## config.mk

```make
export PLATFORM = asap7
export DESIGN_NAME = note_voice_envelope
export DESIGN_NICKNAME = d
export VERILOG_FILES = /design/src/rtl/note_voice_envelope.sv
export SDC_FILE = /design/constraint.sdc
export NUM_CORES = 1
export LEC_CHECK = 0
export ABC_AREA = 1
export BUFFER_PORTS_ARGS = -buffer_cell BUFx2_ASAP7_75t_R
export CORE_ASPECT_RATIO = 0.6
export CORE_MARGIN = 1
export CORE_UTILIZATION = 35
export CORNER = TC
export DETAILED_ROUTE_END_ITERATION = 8
export SYNTH_ARGS = -nofsm -noshare
export SYNTH_HDL_FRONTEND = slang
export SYNTH_SLANG_ARGS = --single-unit
```

## constraint.sdc

```tcl
# times in ps, capacitances in fF
create_clock -name i_clk -period 960 [get_ports i_clk]
set_input_delay 192 -clock i_clk [delete_from_list [all_inputs] [get_ports i_clk]]
set_output_delay 192 -clock i_clk [all_outputs]
set_load 2 [all_outputs]
```

## src/rtl/note_voice_envelope.sv

```systemverilog
// Single-voice note front end: fetches the phase increment from a synchronous period ROM
// and runs a linear attack/sustain/release volume envelope stepped by a frame strobe.
module note_voice_envelope #(
    parameter int unsigned PHASE_W = 16,
    parameter int unsigned VOL_MAX = 15
) (
    input  logic               i_clk,
    input  logic               i_rst_n,
    input  logic               i_note_valid,
    input  logic [5:0]         i_note,
    input  logic [3:0]         i_instrument,
    input  logic               i_frame_stb,
    output logic [5:0]         o_freq_rom_addr,
    input  logic [PHASE_W-1:0] i_freq_rom_data,
    output logic [PHASE_W-1:0] o_phase_inc,
    output logic [3:0]         o_volume,
    output logic               o_gate,
    output logic               o_busy
);

    typedef enum logic [2:0] {
        StIdle,
        StLookup,
        StLoad,
        StAttack,
        StSustain,
        StRelease
    } state_e;

    state_e             state_q, state_d;
    logic [5:0]         addr_q, addr_d;
    logic [3:0]         instr_q, instr_d;
    logic [PHASE_W-1:0] phase_q, phase_d;
    logic [3:0]         vol_q, vol_d;

    logic [4:0] vol_up;
    logic [3:0] rel_step;

    // Attack sum kept at 5 bits so saturation can be detected before truncation.
    assign vol_up   = {1'b0, vol_q} + {3'b000, instr_q[1:0]} + 5'd1;
    assign rel_step = {2'b00, instr_q[3:2]} + 4'd1;

    always_comb begin
        state_d = state_q;
        addr_d  = addr_q;
        instr_d = instr_q;
        phase_d = phase_q;
        vol_d   = vol_q;

        if (i_note_valid && (i_note != 6'd0)) begin
            addr_d  = i_note;
            instr_d = i_instrument;
            state_d = StLookup;
        end else if (i_note_valid) begin
            // Rest: fade out if anything is audible, otherwise fall straight to idle.
            if (vol_q == 4'd0) begin
                state_d = StIdle;
                phase_d = '0;
            end else begin
                state_d = StRelease;
            end
        end else begin
            unique case (state_q)
                StLookup: state_d = StLoad;
                StLoad: begin
                    phase_d = i_freq_rom_data;
                    vol_d   = 4'd0;
                    state_d = StAttack;
                end
                StAttack: begin
                    if (i_frame_stb) begin
                        if (vol_up >= 5'(VOL_MAX)) begin
                            vol_d   = 4'(VOL_MAX);
                            state_d = StSustain;
                        end else begin
                            vol_d = vol_up[3:0];
                        end
                    end
                end
                StRelease: begin
                    if (i_frame_stb) begin
                        if (vol_q <= rel_step) begin
                            vol_d   = 4'd0;
                            phase_d = '0;
                            state_d = StIdle;
                        end else begin
                            vol_d = vol_q - rel_step;
                        end
                    end
                end
                default: ;
            endcase
        end
    end

    always_ff @(posedge i_clk or negedge i_rst_n) begin
        if (!i_rst_n) begin
            state_q <= StIdle;
            addr_q  <= 6'd0;
            instr_q <= 4'd0;
            phase_q <= '0;
            vol_q   <= 4'd0;
        end else begin
            state_q <= state_d;
            addr_q  <= addr_d;
            instr_q <= instr_d;
            phase_q <= phase_d;
            vol_q   <= vol_d;
        end
    end

    assign o_freq_rom_addr = addr_q;
    assign o_phase_inc     = phase_q;
    assign o_volume        = vol_q;
    assign o_gate          = (state_q == StAttack) || (state_q == StSustain);
    assign o_busy          = (state_q != StIdle);

endmodule

```

## asap7_excerpts/config.mk

```make
# Excerpt of asap7/config.mk
# A value set with ?= is a default, which the design's own settings replace.
export DONT_USE_CELLS          = *x1p*_ASAP7* *xp*_ASAP7*
export DONT_USE_CELLS          += SDF* ICG*
export IO_PLACER_H             ?= M4
export IO_PLACER_V             ?= M5
export MIN_ROUTING_LAYER       ?= M2
export MIN_CLK_ROUTING_LAYER   ?= M4
export MAX_ROUTING_LAYER       ?= M7
```

## asap7_excerpts/tech.lef

```lef
# Excerpt of asap7/lef/asap7_tech_1x_201209.lef
LAYER M2
  TYPE ROUTING ;
  DIRECTION HORIZONTAL ;
  WIDTH 0.018 ;
  PITCH 0.045 0.036 ;
END M2
LAYER M3
  TYPE ROUTING ;
  DIRECTION VERTICAL ;
  PITCH 0.036 ;
  WIDTH 0.018 ;
END M3
LAYER M4
  TYPE ROUTING ;
  DIRECTION HORIZONTAL ;
  PITCH 0.048 ;
  WIDTH 0.024 ;
END M4
LAYER M5
  TYPE ROUTING ;
  DIRECTION VERTICAL ;
  PITCH 0.048 ;
  WIDTH 0.024 ;
END M5
LAYER M6
  TYPE ROUTING ;
  DIRECTION HORIZONTAL ;
  PITCH 0.064 ;
  WIDTH 0.032 ;
END M6
LAYER M7
  TYPE ROUTING ;
  DIRECTION VERTICAL ;
  PITCH 0.064 ;
  WIDTH 0.032 ;
  TYPE ROUTING ;
  DIRECTION VERTICAL ;
END M7
# Excerpt of asap7/lef/asap7sc7p5t_28_R_1x_220121a.lef
SITE asap7sc7p5t
  CLASS CORE ;
  SIZE 0.054 BY 0.270 ;
END asap7sc7p5t
```

## asap7_excerpts/setRC.tcl

```tcl
# Excerpt of asap7/setRC.tcl
# kohm/um and fF/um, for estimates until the routed wires are extracted.
set_layer_rc -layer M2 -resistance 4.62311E-02 -capacitance 1.84542E-01
set_layer_rc -layer M3 -resistance 3.63251E-02 -capacitance 1.53955E-01
set_layer_rc -layer M4 -resistance 2.03083E-02 -capacitance 1.89434E-01
set_layer_rc -layer M5 -resistance 1.93005E-02 -capacitance 1.71593E-01
set_layer_rc -layer M6 -resistance 1.18619E-02 -capacitance 1.76146E-01
set_layer_rc -layer M7 -resistance 1.25311E-02 -capacitance 1.47030E-01
set_wire_rc -signal -resistance 3.23151E-02 -capacitance 1.73323E-01
set_wire_rc -clock -resistance 5.13971E-02 -capacitance 1.44549E-01
```

## asap7_excerpts/cells.lib

```liberty
/* An excerpt, not the whole library; the values are those that the flow read. Cells: for some kinds
   of gate, the type with the most instances after synthesis of the first run. It also covers part
   of the worst setup path after layout of the first run. Delay tables are given for some arcs of
   that path. Of an arc's conditions, only those that set its delay on the path are kept. Further
   tables are examples, with their first few index points only. Units and nominal conditions, the
   same in each file, are given once. Everything else is left out. */
/* asap7/lib/NLDM/asap7sc7p5t_INVBUF_RVT_TT_nldm_220122.lib.gz */
library (asap7sc7p5t_INVBUF_RVT_TT_nldm_211120) {
  delay_model : table_lookup;
  capacitive_load_unit (1,ff);
  leakage_power_unit : "1pW";
  time_unit : "1ps";
  voltage_unit : "1V";
  input_threshold_pct_fall : 50;
  input_threshold_pct_rise : 50;
  nom_temperature : 25;
  nom_voltage : 0.7;
  output_threshold_pct_fall : 50;
  output_threshold_pct_rise : 50;
  slew_lower_threshold_pct_fall : 10;
  slew_lower_threshold_pct_rise : 10;
  slew_upper_threshold_pct_fall : 90;
  slew_upper_threshold_pct_rise : 90;
  operating_conditions (PVT_0P7V_25C) {
    process : 1;
    temperature : 25;
    voltage : 0.7;
  }
  lu_table_template (delay_template_7x7_x1) {
    variable_1 : input_net_transition;
    variable_2 : total_output_net_capacitance;
  }
  cell (BUFx2_ASAP7_75t_R) {
    area : 0.0729;
    pin (Y) {
      direction : output;
      function : "A";
      max_capacitance : 92.16;
      timing () {
        related_pin : "A";
        timing_sense : positive_unate;
        timing_type : combinational;
        cell_fall (delay_template_7x7_x1) {
          index_1 ("5, 10, 20, 40, 80, 160, 320");
          index_2 ("1.44, 2.88, 5.76, 11.52, 23.04, 46.08, 92.16");
          values ( \
            "18.469, 21.5177, 26.7805, 36.4587, 55.2937, 92.8053, 167.651", \
            "20.1543, 23.2247, 28.4881, 38.1668, 57.0363, 94.5265, 169.396", \
            "23.8343, 26.8191, 32.0155, 41.7962, 60.6564, 98.2173, 173.081", \
            "30.2713, 33.4216, 38.7057, 48.4234, 67.1997, 104.667, 179.54", \
            "39.1506, 42.5447, 48.1008, 57.9234, 76.8625, 114.324, 189.127", \
            "51.4428, 55.2048, 61.1634, 71.2342, 90.1515, 127.804, 202.553", \
            "67.8243, 72.1925, 78.8022, 89.4095, 108.375, 145.638, 220.33" \
          );
        }
      }
    }
    pin (A) {
      direction : input;
      capacitance : 0.534279;
    }
  }
  cell (INVx1_ASAP7_75t_R) {
    area : 0.04374;
    leakage_power () {
      value : 51.1588;
    }
    pin (Y) {
      direction : output;
      function : "!A";
      max_capacitance : 46.08;
    }
    pin (A) {
      direction : input;
      capacitance : 0.619928;
    }
  }
}
/* asap7/lib/NLDM/asap7sc7p5t_OA_RVT_TT_nldm_211120.lib.gz */
library (asap7sc7p5t_OA_RVT_TT_nldm_211120) {
  lu_table_template (delay_template_7x7_x1) {
    variable_1 : input_net_transition;
    variable_2 : total_output_net_capacitance;
  }
  cell (OAI21x1_ASAP7_75t_R) {
    area : 0.11664;
    pin (Y) {
      direction : output;
      function : "(!A1 * !A2) + (!B)";
      max_capacitance : 46.08;
      timing () {
        related_pin : "B";
        timing_sense : negative_unate;
        timing_type : combinational;
        when : "(!A1 * A2)";
        cell_fall (delay_template_7x7_x1) {
          index_1 ("5, 10, 20, 40, 80, 160, 320");
          index_2 ("0.72, 1.44, 2.88, 5.76, 11.52, 23.04, 46.08");
          values ( \
            "8.22744, 10.3949, 14.5718, 22.8155, 39.2879, 71.8663, 137.19", \
            "9.81541, 11.8825, 16.1018, 24.424, 40.7615, 73.4679, 138.733", \
            "12.418, 15.0063, 19.373, 27.5656, 44.0847, 76.5652, 142.019", \
            "15.9785, 19.4435, 25.0625, 34.3845, 50.7779, 83.1818, 148.368", \
            "20.6534, 25.3402, 32.9824, 45.1841, 64.108, 96.8758, 162.109", \
            "26.772, 32.9743, 43.1117, 59.5788, 85.2036, 123.983, 189.428", \
            "34.6669, 42.8067, 56.4126, 78.2367, 112.787, 164.733, 242.815" \
          );
        }
      }
    }
    pin (A1) {
      direction : input;
      capacitance : 1.1124;
    }
    pin (A2) {
      direction : input;
      capacitance : 0.952497;
    }
    pin (B) {
      direction : input;
      capacitance : 1.25069;
    }
  }
}
/* asap7/lib/NLDM/asap7sc7p5t_SEQ_RVT_TT_nldm_220123.lib */
library (asap7sc7p5t_SEQ_RVT_TT_nldm_220123) {
  power_lut_template (passive_power_template_7x1) {
    variable_1 : input_transition_time;
  }
  cell (DFFASRHQNx1_ASAP7_75t_R) {
    area : 0.37908;
    leakage_power () {
      value : 288.555;
    }
    pin (QN) {
      direction : output;
      function : "IQN";
      max_capacitance : 46.08;
    }
    pin (CLK) {
      direction : input;
      capacitance : 0.462899;
      internal_power () {
        when : "(!D * !RESETN * !SETN * !QN)";
        rise_power (passive_power_template_7x1) {
          index_1 ("5, 10");
          values ( \
            "0.267014, 0.264108" \
          );
        }
      }
    }
    pin (D) {
      direction : input;
      capacitance : 0.561679;
    }
    pin (RESETN) {
      direction : input;
      capacitance : 0.73979;
    }
    pin (SETN) {
      direction : input;
      capacitance : 1.07945;
    }
    ff (IQN,IQNN) {
      clear : "!SETN";
      clocked_on : "CLK";
      next_state : "!D";
      preset : "!RESETN";
    }
  }
}
/* asap7/lib/NLDM/asap7sc7p5t_SIMPLE_RVT_TT_nldm_211120.lib.gz */
library (asap7sc7p5t_SIMPLE_RVT_TT_nldm_211120) {
  lu_table_template (delay_template_7x7_x1) {
    variable_1 : input_net_transition;
    variable_2 : total_output_net_capacitance;
  }
  power_lut_template (power_template_7x7_x1) {
    variable_1 : input_transition_time;
    variable_2 : total_output_net_capacitance;
  }
  cell (NAND2x1_ASAP7_75t_R) {
    area : 0.08748;
    leakage_power () {
      value : 91.2355;
    }
    pin (Y) {
      direction : output;
      function : "(!A) + (!B)";
      max_capacitance : 46.08;
      timing () {
        related_pin : "B";
        timing_sense : negative_unate;
        timing_type : combinational;
        cell_rise (delay_template_7x7_x1) {
          index_1 ("5, 10, 20, 40, 80, 160, 320");
          index_2 ("0.72, 1.44, 2.88, 5.76, 11.52, 23.04, 46.08");
          values ( \
            "8.419, 11.4826, 17.3441, 28.825, 51.5979, 97.0323, 187.847", \
            "10.162, 13.1686, 19.0423, 30.5922, 53.3917, 98.8044, 189.635", \
            "13.3084, 16.7799, 22.6515, 34.1504, 57.0868, 102.469, 193.251", \
            "17.7759, 22.5123, 29.8862, 41.8162, 64.6018, 110.272, 200.694", \
            "24.1527, 30.6965, 40.686, 55.8825, 79.3889, 124.63, 215.237", \
            "33.4962, 42.2914, 56.0224, 77.1194, 108.249, 155.287, 246.146", \
            "47.5216, 58.9688, 78.0247, 106.629, 149.89, 212.137, 307.112" \
          );
        }
      }
      internal_power () {
        related_pin : "B";
        rise_power (power_template_7x7_x1) {
          index_1 ("5, 10, 20");
          index_2 ("0.72, 1.44");
          values ( \
            "0.193895, 0.201608", \
            "0.186267, 0.19231", \
            "0.178721, 0.183319" \
          );
        }
      }
    }
    pin (A) {
      direction : input;
      capacitance : 0.990183;
    }
    pin (B) {
      direction : input;
      capacitance : 0.990331;
    }
  }
}
```

### Word-level counts from Yosys, hierarchy flattened

Index checks and enable logic that the tools add are counted.

| word-level totals | value |
|---|---|
| bits in registers | 33 |
| bits in latches | 0 |
| bits in writable memories | 0 |
| ROM bits | 0 |
| input bits | 30 |
| output and inout bits | 28 |
| memories kept | 0 |

| operators by class | value |
|---|---|
| add/sub/neg operators | 4 |
| multipliers | 0 |
| div/mod/pow operators | 0 |
| magnitude comparators | 2 |
| eq/ne operators | 14 |
| shifts and indexed selects | 0 |
| mux-type cells | 18 |
| bitwise logic cells | 2 |
| reductions and logical operators | 11 |

Operators with widths:

| operator | count |
|---|---|
| 16-bit two-way mux | 4 |
| 16-bit one-hot mux with 2 select lines | 1 |
| 3-bit two-way mux | 7 |
| 4-bit two-way mux | 4 |
| 4-bit != test, second input constant | 4 |
| 5-bit AND reduction | 3 |
| 3-bit one-hot mux with 4 select lines | 1 |
| 4-bit one-hot mux with 3 select lines | 1 |
| 6-bit nonzero test | 2 |
| 3-bit nonzero test | 3 |
| 3-bit by 2-bit equality test with 1-bit output, second input constant | 2 |
| 3-bit equality test, second input constant | 2 |
| 3-bit != test, second input constant | 2 |
| 4-bit by 2-bit adder with 5-bit output | 1 |
| 5-bit by 1-bit adder with 5-bit output, second input constant | 1 |
| 5-bit by 4-bit >= comparator with 1-bit output, second input constant | 1 |
| 4-bit by 3-bit less-or-equal comparator with 1-bit output | 1 |
| 4-bit zero test | 1 |
| 2-bit != test, second input constant | 2 |
| 4-bit by 3-bit subtractor with 4-bit output | 1 |
| 2-bit by 1-bit adder with 3-bit output, second input constant | 1 |
| 3-bit by 1-bit equality test with 1-bit output, second input constant | 1 |
| 2-bit by 1-bit != test with 1-bit output, second input constant | 1 |
| 1-bit NOT | 2 |
| other kinds (2) | 2 |

### Longest topological paths before layout

Gate-level depths: netlist of the first run.

| logic depth | value |
|---|---|
| depth in word-level cells | 8 |
| depth in mapped cells | 11 |
| depth with buffers taken out | 10 |

### Least setup slack after synthesis of the first run

No wires, ideal clock.

| timing | value |
|---|---|
| kind | in2reg |
| start | in i_note[0] |
| end | reg phase_q[10], in the netlist o_phase_inc[10] |
| arrival | 396.6 ps |
| required time | 940.5 ps |
| setup slack | 543.9 ps |
| stages | 9 |
| buffers on the path | 1 |
| cell sequence | NOR2x1 > NAND3x1 > NAND2x1 > NAND2x1 > NOR2x1 > OAI21x1 > BUFx6f > NAND2x1 > NAND2x2 |

| between the ends | value |
|---|---|
| cells in the longest elaborated chain, start to end | 4 |

Ends and longest elaborated chain:

| element | line | text |
|---|---|---|
| start, declared | 10 | `input logic [5:0] i_note,` |
| 6-bit nonzero test | 50 | `if (i_note_valid && (i_note != 6'd0)) begin` |
| 1-bit logical AND | 50 |  |
| 1-bit NOT (no source line) | -- |  |
| 5-bit AND reduction (no source line) | -- |  |
| end signal, assigned | 107 | `phase_q <= phase_d;` |
| end, declared | 33 | `logic [PHASE_W-1:0] phase_q, phase_d;` |

Every way passes these cells.
A chain may end at the register's enable or synchronous reset.

### Final worst setup path of the first run

| timing | value |
|---|---|
| start | in i_note_valid |
| end | reg phase_q[8], in the netlist o_phase_inc[8] |

| between the ends | value |
|---|---|
| cells in the longest elaborated chain, start to end | 3 |
| elaborated cells between the ends (all ways) | 8 |
| those cells by class | 3 x eq/ne; 1 x mux; 1 x bitwise; 3 x reduce/logical |

Ends and longest elaborated chain:

| element | line | text |
|---|---|---|
| start, declared | 9 | `input logic i_note_valid,` |
| parallel branches: the longest is 3 deep, another holds 5-bit AND reduction | -- |  |

Several ways; the timed one is not identified.

### Cells and area after synthesis of the first run, for the excerpt's cell types

Instances and area:

| library cell | count | area of all instances (µm²) |
|---|---|---|
| NAND2x1 | 47 | 4.112 |
| INVx1 | 44 | 1.925 |
| DFFASRHQNx1 | 33 | 12.510 |
| OAI21x1 | 14 | 1.633 |
| BUFx2 | 3 | 0.219 |
| types not in the excerpt (25) | 124 | 14.216 |
| all cells | 265 | 34.613 |

### Worst setup path after layout of the first run, arc by arc

Loads are pin plus wire capacitance. Wire resistance can move a delay away from a plain table lookup.

| launch | value |
|---|---|
| kind | in2reg |
| input arrival | 192.0 ps |

Arcs:

| library cell | pins | edge in and out | wire delay to the input (ps) | input transition (ps) | load capacitance (fF) | cell delay (ps) | arrival at the output (ps) |
|---|---|---|---|---|---|---|---|
| BUFx2 | A->Y | fall->fall | 0.0 | 0.1 | 11.24 | 33.5 | 225.6 |
| INVx1 | A->Y | fall->rise | 1.1 | 44.9 | 17.16 | 85.4 | 312.1 |
| AOI21x1 | B->Y | rise->fall | 1.3 | 161.9 | 2.59 | 39.8 | 353.2 |
| INVx1 | A->Y | fall->rise | 0.2 | 47.4 | 1.04 | 19.1 | 372.4 |
| NAND2x1 | B->Y | rise->fall | 0.0 | 21.4 | 2.44 | 16.6 | 389.0 |
| NOR2x1 | A->Y | fall->rise | 0.1 | 33.2 | 1.34 | 18.8 | 407.9 |
| OAI21x1 | B->Y | rise->fall | 0.1 | 19.4 | 18.65 | 62.4 | 470.5 |
| NAND2x1 | B->Y | fall->rise | 3.7 | 127.6 | 2.13 | 43.4 | 517.5 |
| NAND2x2 | B->Y | rise->fall | 0.2 | 49.0 | 0.74 | 11.6 | 529.3 |

| at the end point | value |
|---|---|
| arrival | 529.4 ps |
| required time | 1010.5 ps |
| setup slack | 481.1 ps |

==> flow_summary.json, run 1 <==
{
  "worst-slew-pin-transition_ps": 175,
  "fmax_ghz": 2.09,
  "hold_end": "o_freq_rom_addr[2]",
  "io_buffer_count": 57,
  "ir_drop_v": 0.00123,
  "hold_path.class": "flop to flop",
  "rrSetupSlack_ps": 550,
  "firstDrtPassIters": 3,
  "reg2reg_to": "o_phase_inc[8]",
  "synth-seq-cells": 33,
  "final_common_cell": "BUFx2",
  "dpl.hpwl_um": 546,
  "n_antenna_cell": 0,
  "hold_viol": 0,
  "avgSynthCellArea_um2": 0.131,
  "p_int_mw": 0.119,
  "clock_latency_ps": 56,
  "grt_max_degree": 34,
  "synthCells": 265,
  "track_usage": 0.0625,
  "htreeDepth": 2,
  "cts-resized-gates": 0,
  "dieArea_um2": 144,
  "drc": 0,
  "grt_setup_unrepaired": "false",
  "worst_setup_path_start_kind": "input port",
  "multi_input_area_um2": 18.5,
  "reg2reg_depth": 8,
  "pwr-share-seq": 0.286,
  "num_io_pins": 58,
  "drive_gt1_frac": 0.309,
  "place_worst_setup_slack_ps": 420,
  "final_cell_mix": "57 x BUFx2, 47 x NAND2x1, 44 x INVx1",
  "reg2reg_from": "instr_q[2]",
  "post-route-util": 0.431,
  "synth_area_um2": 34.6,
  "fin_nets": 385,
  "initial_utilization": 0.358,
  "power_frac_comb": 0.557,
  "slew_viol_final": 0,
  "post-route-min-period_ps": 479,
  "antenna_left": 0,
  "clkPwrFrac": 0.157,
  "p_leak_nw": 28.0,
  "final_cell_count_no_fill": 409,
  "cts_buffers": 5,
  "outcome": "complete, no violations",
  "worstPathRequired_ps": 1011,
  "ys_warn_count": 1,
  "core_region_area_um2": 96.8,
  "root_buffer": "BUFx4",
  "postCtsHoldBufs": 0,
  "die_height_um": 9.70,
  "synth_cell_types": 30,
  "cap_viol_max_count": 0,
  "vias_per_cell": 5.94,
  "overflow": 0,
  "wl_um": 702,
  "clockBufferDepth": 2,
  "drt-initial-drc-count": 70,
  "grt_pass1_vias": 2304,
  "cts.sinks": 33,
  "p_per_area_mw_per_mm2": 5220,
  "setup_viol": 0,
  "crit_arrival_ps": 529,
  "num_rows": 28,
  "cts.reportedPaths.clkPinSlew_ps": 23,
  "fill_cells": 534,
  "critPathKind": "input port to flop",
  "dieWidth_um": 14.8,
  "worstHoldStart": "o_freq_rom_addr[2]",
  "cp-end-kind": "flop",
  "fin_setup_tns_ps": 0,
  "fin_skew_ps": 3.22,
  "hold_depth": 2,
  "vias": 2429,
  "worst_slack_ps": 481,
  "slew_headroom": 0.452,
  "crit_fanout": 23,
  "area_growth_pct": 20.3,
  "swShare": 0.454,
  "dp.cells": 401,
  "post-route-period-util": 0.499,
  "place_congestion": 0.544,
  "seq_area_um2": 12.5,
  "p_sw_mw": 0.0988,
  "yosysSeqAreaShare": 0.361,
  "wire_per_inst_um": 1.72,
  "cts_setup_buffers": 0,
  "grt_pass1_wl_mm": 1.14,
  "cts_tree": "done"
}
==> worst max-delay path: stages <==
cell and delay, ps:
BUFx2 34, INVx1 85, AOI21x1 40, INVx1 19, NAND2x1 17, NOR2x1 19
OAI21x1 62, NAND2x1 43, NAND2x2 12
==> state kept, by name, indices dropped and copies added, names as in the netlist <==
register / count
o_phase_inc: 16
o_freq_rom_addr: 6
instr_q: 4
o_volume: 4
state_q: 3
==> cell type report <==
cell class	count	share of cell area
Clock inverter	1	0.00210
Tie cell	33	0.0347
Clock buffer	7	0.0221
Timing Repair Buffer	59	0.108
Sequential cell	33	0.300
Tap cell	56	0.0392
Multi-Input combinational cell	174	0.445
Inverter	46	0.0490
==> how the worst max path moves through the flow <==
stage                       startpoint         endpoint  slack, ps  cells after the start
final                     i_note_valid   o_phase_inc[8]        481                      9
after global routing      i_note_valid   o_phase_inc[5]        460                      9
after CTS                 i_note_valid   o_phase_inc[9]        478                      9
after detailed placement  i_note_valid   o_phase_inc[9]        420                      9
after global placement    i_note_valid   o_phase_inc[1]        377                      8
after floorplan              i_note[0]  o_phase_inc[10]        544                      9
==> Yosys cell counts <==
master       instances  area [um2]
NAND2x1             47        4.11
INVx1               44        1.92
DFFASRHQNx1         33        12.5
AND3x1              23        2.01
NAND2x2             20        2.92
AOI21x1             15        1.75
OAI21x1             14        1.63
NOR2x1              13        1.14
AO21x1              11       0.962
OA21x2               8       0.816
AND2x2               5       0.437
BUFx6f               4       0.583
BUFx2                3       0.219
FAx1                 3       0.612
BUFx8                2       0.350
INVx2                2       0.117
NAND3x1              2       0.321
OR3x1                2       0.175
XNOR2x2              2       0.321
XOR2x2               2       0.321
AO21x2               1       0.102
AO22x1               1       0.131
AOI22x1              1       0.146
BUFx12f              1       0.262
BUFx3                1      0.0875
NOR2x2               1       0.146
OA211x2              1       0.117
TIEHIx1              1      0.0437
XNOR2x1              1       0.175
XOR2x1               1       0.175
==> metrics by stage <==
stage	hold slack [ps]	total power [mW]	area (um2)
3_5_place_dp	69.0	0.185	40.6
3_3_place_gp	68.6	0.183	40.3
2_1_floorplan	70.1	0.163	36.0
4_1_cts	68.4	0.219	41.7
6_report	68.2	0.217	41.7
5_1_grt	70.6	0.227	41.7
==> logic make-up (layout without fill, tap and decap cells) <==
family,count (synthesis),after routing,synth area share
other,1,33,0.00126
AND/OR/NAND/NOR,113,113,0.325
flip-flops,33,33,0.361
adder cells (fa/ha/maj),3,3,0.0177
XOR/XNOR,6,6,0.0286
AO/OA/AOI/OAI,52,52,0.163
buffers and inverters,57,113,0.102
==> layer usage <==
metal | GRT usage | wire length, um
M2 | 0.170 | 339
M3 | 0.0941 | 278
M4 | 0.0215 | 48
M5 | 0.0243 | 35
M6 | 0 | 0
M7 | 0 | 0
==> power by group through the flow <==
| stage | sequential [mW] | clock, mW | combinational (mW) |
|---|---|---|---|
| floorplan | 0.0600 | 0 | 0.103 |
| global placement | 0.0631 | 0 | 0.120 |
| detailed placement | 0.0631 | 0 | 0.122 |
| CTS | 0.0621 | 0.0345 | 0.122 |
| global route | 0.0630 | 0.0359 | 0.128 |
| finish | 0.0622 | 0.0341 | 0.121 |
No activity file was read; power rests on OpenSTA's default activity.
==> run 2: changes to the inputs <==
Clock period 960 ps to 400 ps, I/O delays scaled along.
==> flow_summary.json, run 2 (synthesis gave the netlist of run 1 again) <==
{
  "worst-slew-pin-transition_ps": 161,
  "worst_setup_path_start_kind": "flop",
  "slew_headroom": 0.496,
  "wire_per_inst_um": 1.67,
  "grt_pass1_wl_mm": 1.15,
  "crit_arrival_ps": 397,
  "track_usage": 0.0623,
  "fin_setup_tns_ps": 0,
  "hold_path.class": "input port to flop",
  "crit_fanout": 11,
  "grt_pass1_vias": 2338,
  "p_per_area_mw_per_mm2": 12400,
  "max_stage_delay_ps": 86,
  "place_worst_setup_slack_ps": 46.0,
  "initial_utilization": 0.358,
  "drc": 0,
  "slew_viol_final": 0,
  "cp-end-kind": "flop",
  "cts_setup_buffers": 0,
  "dpl.hpwl_um": 540,
  "ir_drop_v": 0.00262,
  "seq_area_um2": 12.5,
  "dieWidth_um": 14.8,
  "cts_tree": "done",
  "vias_per_cell": 5.90,
  "die_height_um": 9.70,
  "core_region_area_um2": 96.8,
  "drt-initial-drc-count": 56,
  "p_leak_nw": 28.5,
  "worstPathRequired_ps": 438,
  "hold_viol": 0,
  "worstPathBufferInverterCount": 1,
  "htreeDepth": 2,
  "grt_util_m3": 0.0888,
  "num_rows": 28,
  "fill_cells": 524,
  "place_congestion": 0.541,
  "fin_area_um2": 42.1,
  "cts.reportedPaths.clkPinSlew_ps": 23,
  "post-route-min-period_ps": 359,
  "dieArea_um2": 144,
  "setup_viol": 0,
  "fin_skew_ps": 3.75,
  "worst_slack_ps": 40.9,
  "rrSetupSlack_ps": 41,
  "grt_use_m2": 0.172,
  "post_dp_cell_area_um2": 41.1,
  "final_common_cell": "BUFx2",
  "wl_um": 693,
  "cp_common_cell": "OAI21x1",
  "cts-resized-gates": 0,
  "fin_nets": 391,
  "vias": 2450,
  "root_buffer": "BUFx4",
  "num_io_pins": 58,
  "cts.sinks": 33,
  "largest_register_ffs": 16,
  "area_growth_pct": 21.7,
  "m4_usage": 0.0224,
  "fmax_ghz": 2.79,
  "io_buffer_count": 57,
  "clock_latency_ps": 56,
  "cts_buffers": 5,
  "cap_viol_max_count": 0,
  "grt_setup_unrepaired": "false",
  "grt-busiest-layer": "M2",
  "post-route-period-util": 0.898,
  "critical-path-top-delay-family": "compound AO/OA/AOI/OAI gates",
  "n_antenna_cell": 0,
  "slowest_stage": "DFFASRHQNx1",
  "firstDrtPassIters": 3,
  "outcome": "complete, no violations",
  "drive_gt1_frac": 0.320,
  "critPathKind": "flop to flop",
  "postCtsHoldBufs": 0,
  "post-route-util": 0.435,
  "cp_cell_sequence": "XNOR2x1, FAx1, AO21x2, AOI21x1, OAI21x1, OAI21x1, BUFx6f, NAND2x1, NAND2x2",
  "antenna_left": 0,
  "overflow": 0,
  "grt_max_degree": 34,
  "multi_input_area_um2": 18.5,
  "clockBufferDepth": 2,
  "final_cell_mix": "57 x BUFx2, 47 x NAND2x1, 44 x INVx1"
}
[run 2: per-stage QoR]
stage	hold slack (ps)	std cells	total power, mW
after global placement	68.4	407	0.445
after floorplan	58.8	297	0.391
final	43.9	415	0.523
after CTS	42.9	415	0.527
after global routing	41.2	415	0.546
after detailed placement	68.9	407	0.446
[run 2: cell type report]
| type | instances | share of cell area |
|---|---|---|
| multi-input combinational | 174 | 0.440 |
| sequential | 33 | 0.297 |
| tap | 56 | 0.0388 |
| clock inverter | 1 | 0.00208 |
| timing repair buffer | 65 | 0.118 |
| clock buffer | 7 | 0.0218 |
| inverter | 46 | 0.0485 |
| tie | 33 | 0.0343 |
[run 2: final timing paths]
| kind | depth (start not counted) | from | end |
|---|---|---|---|
| min in group asynchronous | 1 | i_rst_n | o_phase_inc[2] |
| max in group asynchronous | 1 | i_rst_n | o_phase_inc[14] |
| setup / recovery | 9 | instr_q[2] | o_phase_inc[3] |
| hold / removal | 2 | i_instrument[3] | instr_q[3] |
| hold reg to reg | 2 | o_freq_rom_addr[4] | o_freq_rom_addr[4] |
| setup reg to reg | 9 | instr_q[2] | o_phase_inc[3] |
[run 2: routing by layer]
metal / vias up / wire [um]
M7: - / 0
M6: 0 / 0
M5: 0 / 38
M4: 39 / 62
M3: 139 / 261
M2: 1311 / 330
M1: 961 / -
[run 2: where the power goes]
| group | switching, mW | internal [mW] | total (mW) |
|---|---|---|---|
| Sequential | 0.0193 | 0.127 | 0.146 |
| Clock | 0.0366 | 0.0446 | 0.0812 |
| Combinational | 0.180 | 0.116 | 0.296 |
| Total | 0.236 | 0.287 | 0.523 |
==> run 3: changes to the inputs <==
Settings changed: BUFFER_PORTS_ARGS -buffer_cell BUFx2_ASAP7_75t_R to default, CAP_MARGIN from default to 5, DONT_BUFFER_PORTS from default to 1.
==> flow_summary.json, run 3 (synthesis gave the netlist of run 1 again) <==
{
  "ir_drop_v": 0.00198,
  "worst-slew-pin-transition_ps": 150,
  "final_common_cell": "NAND2x1",
  "swShare": 0.475,
  "fin_setup_tns_ps": 0,
  "pwr-share-seq": 0.308,
  "fin_nets": 334,
  "p_leak_nw": 23.5,
  "fill_cells": 505,
  "power.total_mw": 0.475,
  "wl_um": 699,
  "critPathLaunch": "instr_q[2]",
  "vias": 2238,
  "clockBufferDepth": 2,
  "cts.reportedPaths.clkPinSlew_ps": 21,
  "antenna_left": 0,
  "area_growth_pct": 8.97,
  "htreeDepth": 2,
  "grt_pass1_wl_mm": 1.12,
  "clkPwrFrac": 0.145,
  "m4_usage": 0.0380,
  "final_cell_count_no_fill": 358,
  "place_congestion": 0.541,
  "final_cell_mix": "47 x NAND2x1, 44 x INVx1, 33 x DFFASRHQNx1, 33 x TIEHIx1, 23 x AND3x1",
  "cts_setup_buffers": 0,
  "num_io_pins": 58,
  "rrSetupSlack_ps": 47,
  "p_per_area_mw_per_mm2": 12600,
  "cts_buffers": 5,
  "cts.sinks": 33,
  "hold_path.class": "input port to flop",
  "clock_latency_ps": 56,
  "initial_utilization": 0.358,
  "grt_util_m3": 0.0956,
  "power_frac_comb": 0.547,
  "cts_tree": "done",
  "worstPathRequired_ps": 439,
  "postCtsHoldBufs": 1,
  "hold_depth": 1,
  "dp.cells": 349,
  "num_rows": 28,
  "slew_viol_final": 0,
  "drive_gt1_frac": 0.192,
  "slew_headroom": 0.533,
  "track_usage": 0.0623,
  "io_buffer_count": 0,
  "wire_per_inst_um": 1.95,
  "p_int_mw": 0.249,
  "drc": 0,
  "grt-busiest-layer": "M2",
  "cp-end-kind": "flop",
  "vias_per_cell": 6.25,
  "reg2reg_to": "o_phase_inc[3]",
  "grt_setup_unrepaired": "false",
  "crit_fanout": 16,
  "drt-initial-drc-count": 73,
  "worst_setup_path_start_kind": "flop",
  "place_worst_setup_slack_ps": 51.7,
  "n_antenna_cell": 0,
  "root_buffer": "BUFx4",
  "dieArea_um2": 144,
  "grt_pass1_vias": 2136,
  "wl_m3_um": 263,
  "reg2reg_from": "instr_q[2]",
  "largest_register_ffs": 16,
  "worst_slack_ps": 46.6,
  "m4_length_um": 88,
  "post-route-period-util": 0.884,
  "cap_viol_max_count": 0,
  "fin_skew_ps": 3.15,
  "setup_viol": 0,
  "post-route-min-period_ps": 353,
  "hold_ws_ps": 19.0,
  "grt_use_m2": 0.153,
  "firstDrtPassIters": 4,
  "reg2reg_depth": 9,
  "overflow": 0,
  "outcome": "complete, no violations",
  "dpl.hpwl_um": 537,
  "critPathKind": "flop to flop",
  "crit_arrival_ps": 392,
  "dieWidth_um": 14.8,
  "die_height_um": 9.70,
  "hold_viol": 0,
  "grt_max_degree": 34,
  "wl_m2_um": 311,
  "fmax_ghz": 2.83,
  "crit_path_end": "o_phase_inc[3]",
  "core_region_area_um2": 96.8,
  "p_sw_mw": 0.226,
  "cts-resized-gates": 0
}
==> run 3: cell type report <==
cell class	count	area (um2)	area share
Timing Repair Buffer	8	0.744	0.0197
Clock buffer	7	0.758	0.0201
Multi-Input combinational cell	174	18.5	0.491
Clock inverter	1	0.0729	0.00193
Tap cell	56	1.63	0.0433
Inverter	46	2.04	0.0541
Tie cell	33	1.44	0.0383
Sequential cell	33	12.5	0.332
==> run 3: how the worst min path moves through the flow <==
stage / start / end
6_report: i_note_valid / state_q[1]
5_1_grt: i_note_valid / state_q[1]
4_1_cts: i_note_valid / state_q[1]
3_5_place_dp: i_rst_n / state_q[1]
3_3_place_gp: i_rst_n / state_q[1]
2_1_floorplan: i_rst_n / instr_q[0]
==> run 3: critical path, cell delays in order (launching register included) <==
cell and delay (ps):
DFFASRHQNx1 86, XNOR2x1 40, FAx1 33, AO21x2 37
AOI21x1 15, OAI21x1 21, OAI21x1 17, BUFx3 39
NAND2x1 24, NAND2x2 14
==> run 3: power groups by stage <==
stage,sequential [mW],clock [mW],combinational (mW)
floorplan,0.144,0,0.247
global placement,0.148,0,0.258
detailed placement,0.148,0,0.259
CTS,0.146,0.0708,0.262
global route,0.148,0.0739,0.275
finish,0.146,0.0689,0.260
==> run 3: layer usage <==
layer  up-vias  share of wire
M7           -              0
M6           0              0
M5           0          0.050
M4          41           0.13
M3         130           0.38
M2        1218           0.44
M1         849              -
==> run 3: per-stage QoR <==
stage,cell area (um2),utilization
2_1_floorplan,36.0,-
5_1_grt,37.7,0.390
3_5_place_dp,36.8,0.381
6_report,37.7,0.390
4_1_cts,37.7,0.390
3_3_place_gp,36.8,0.381
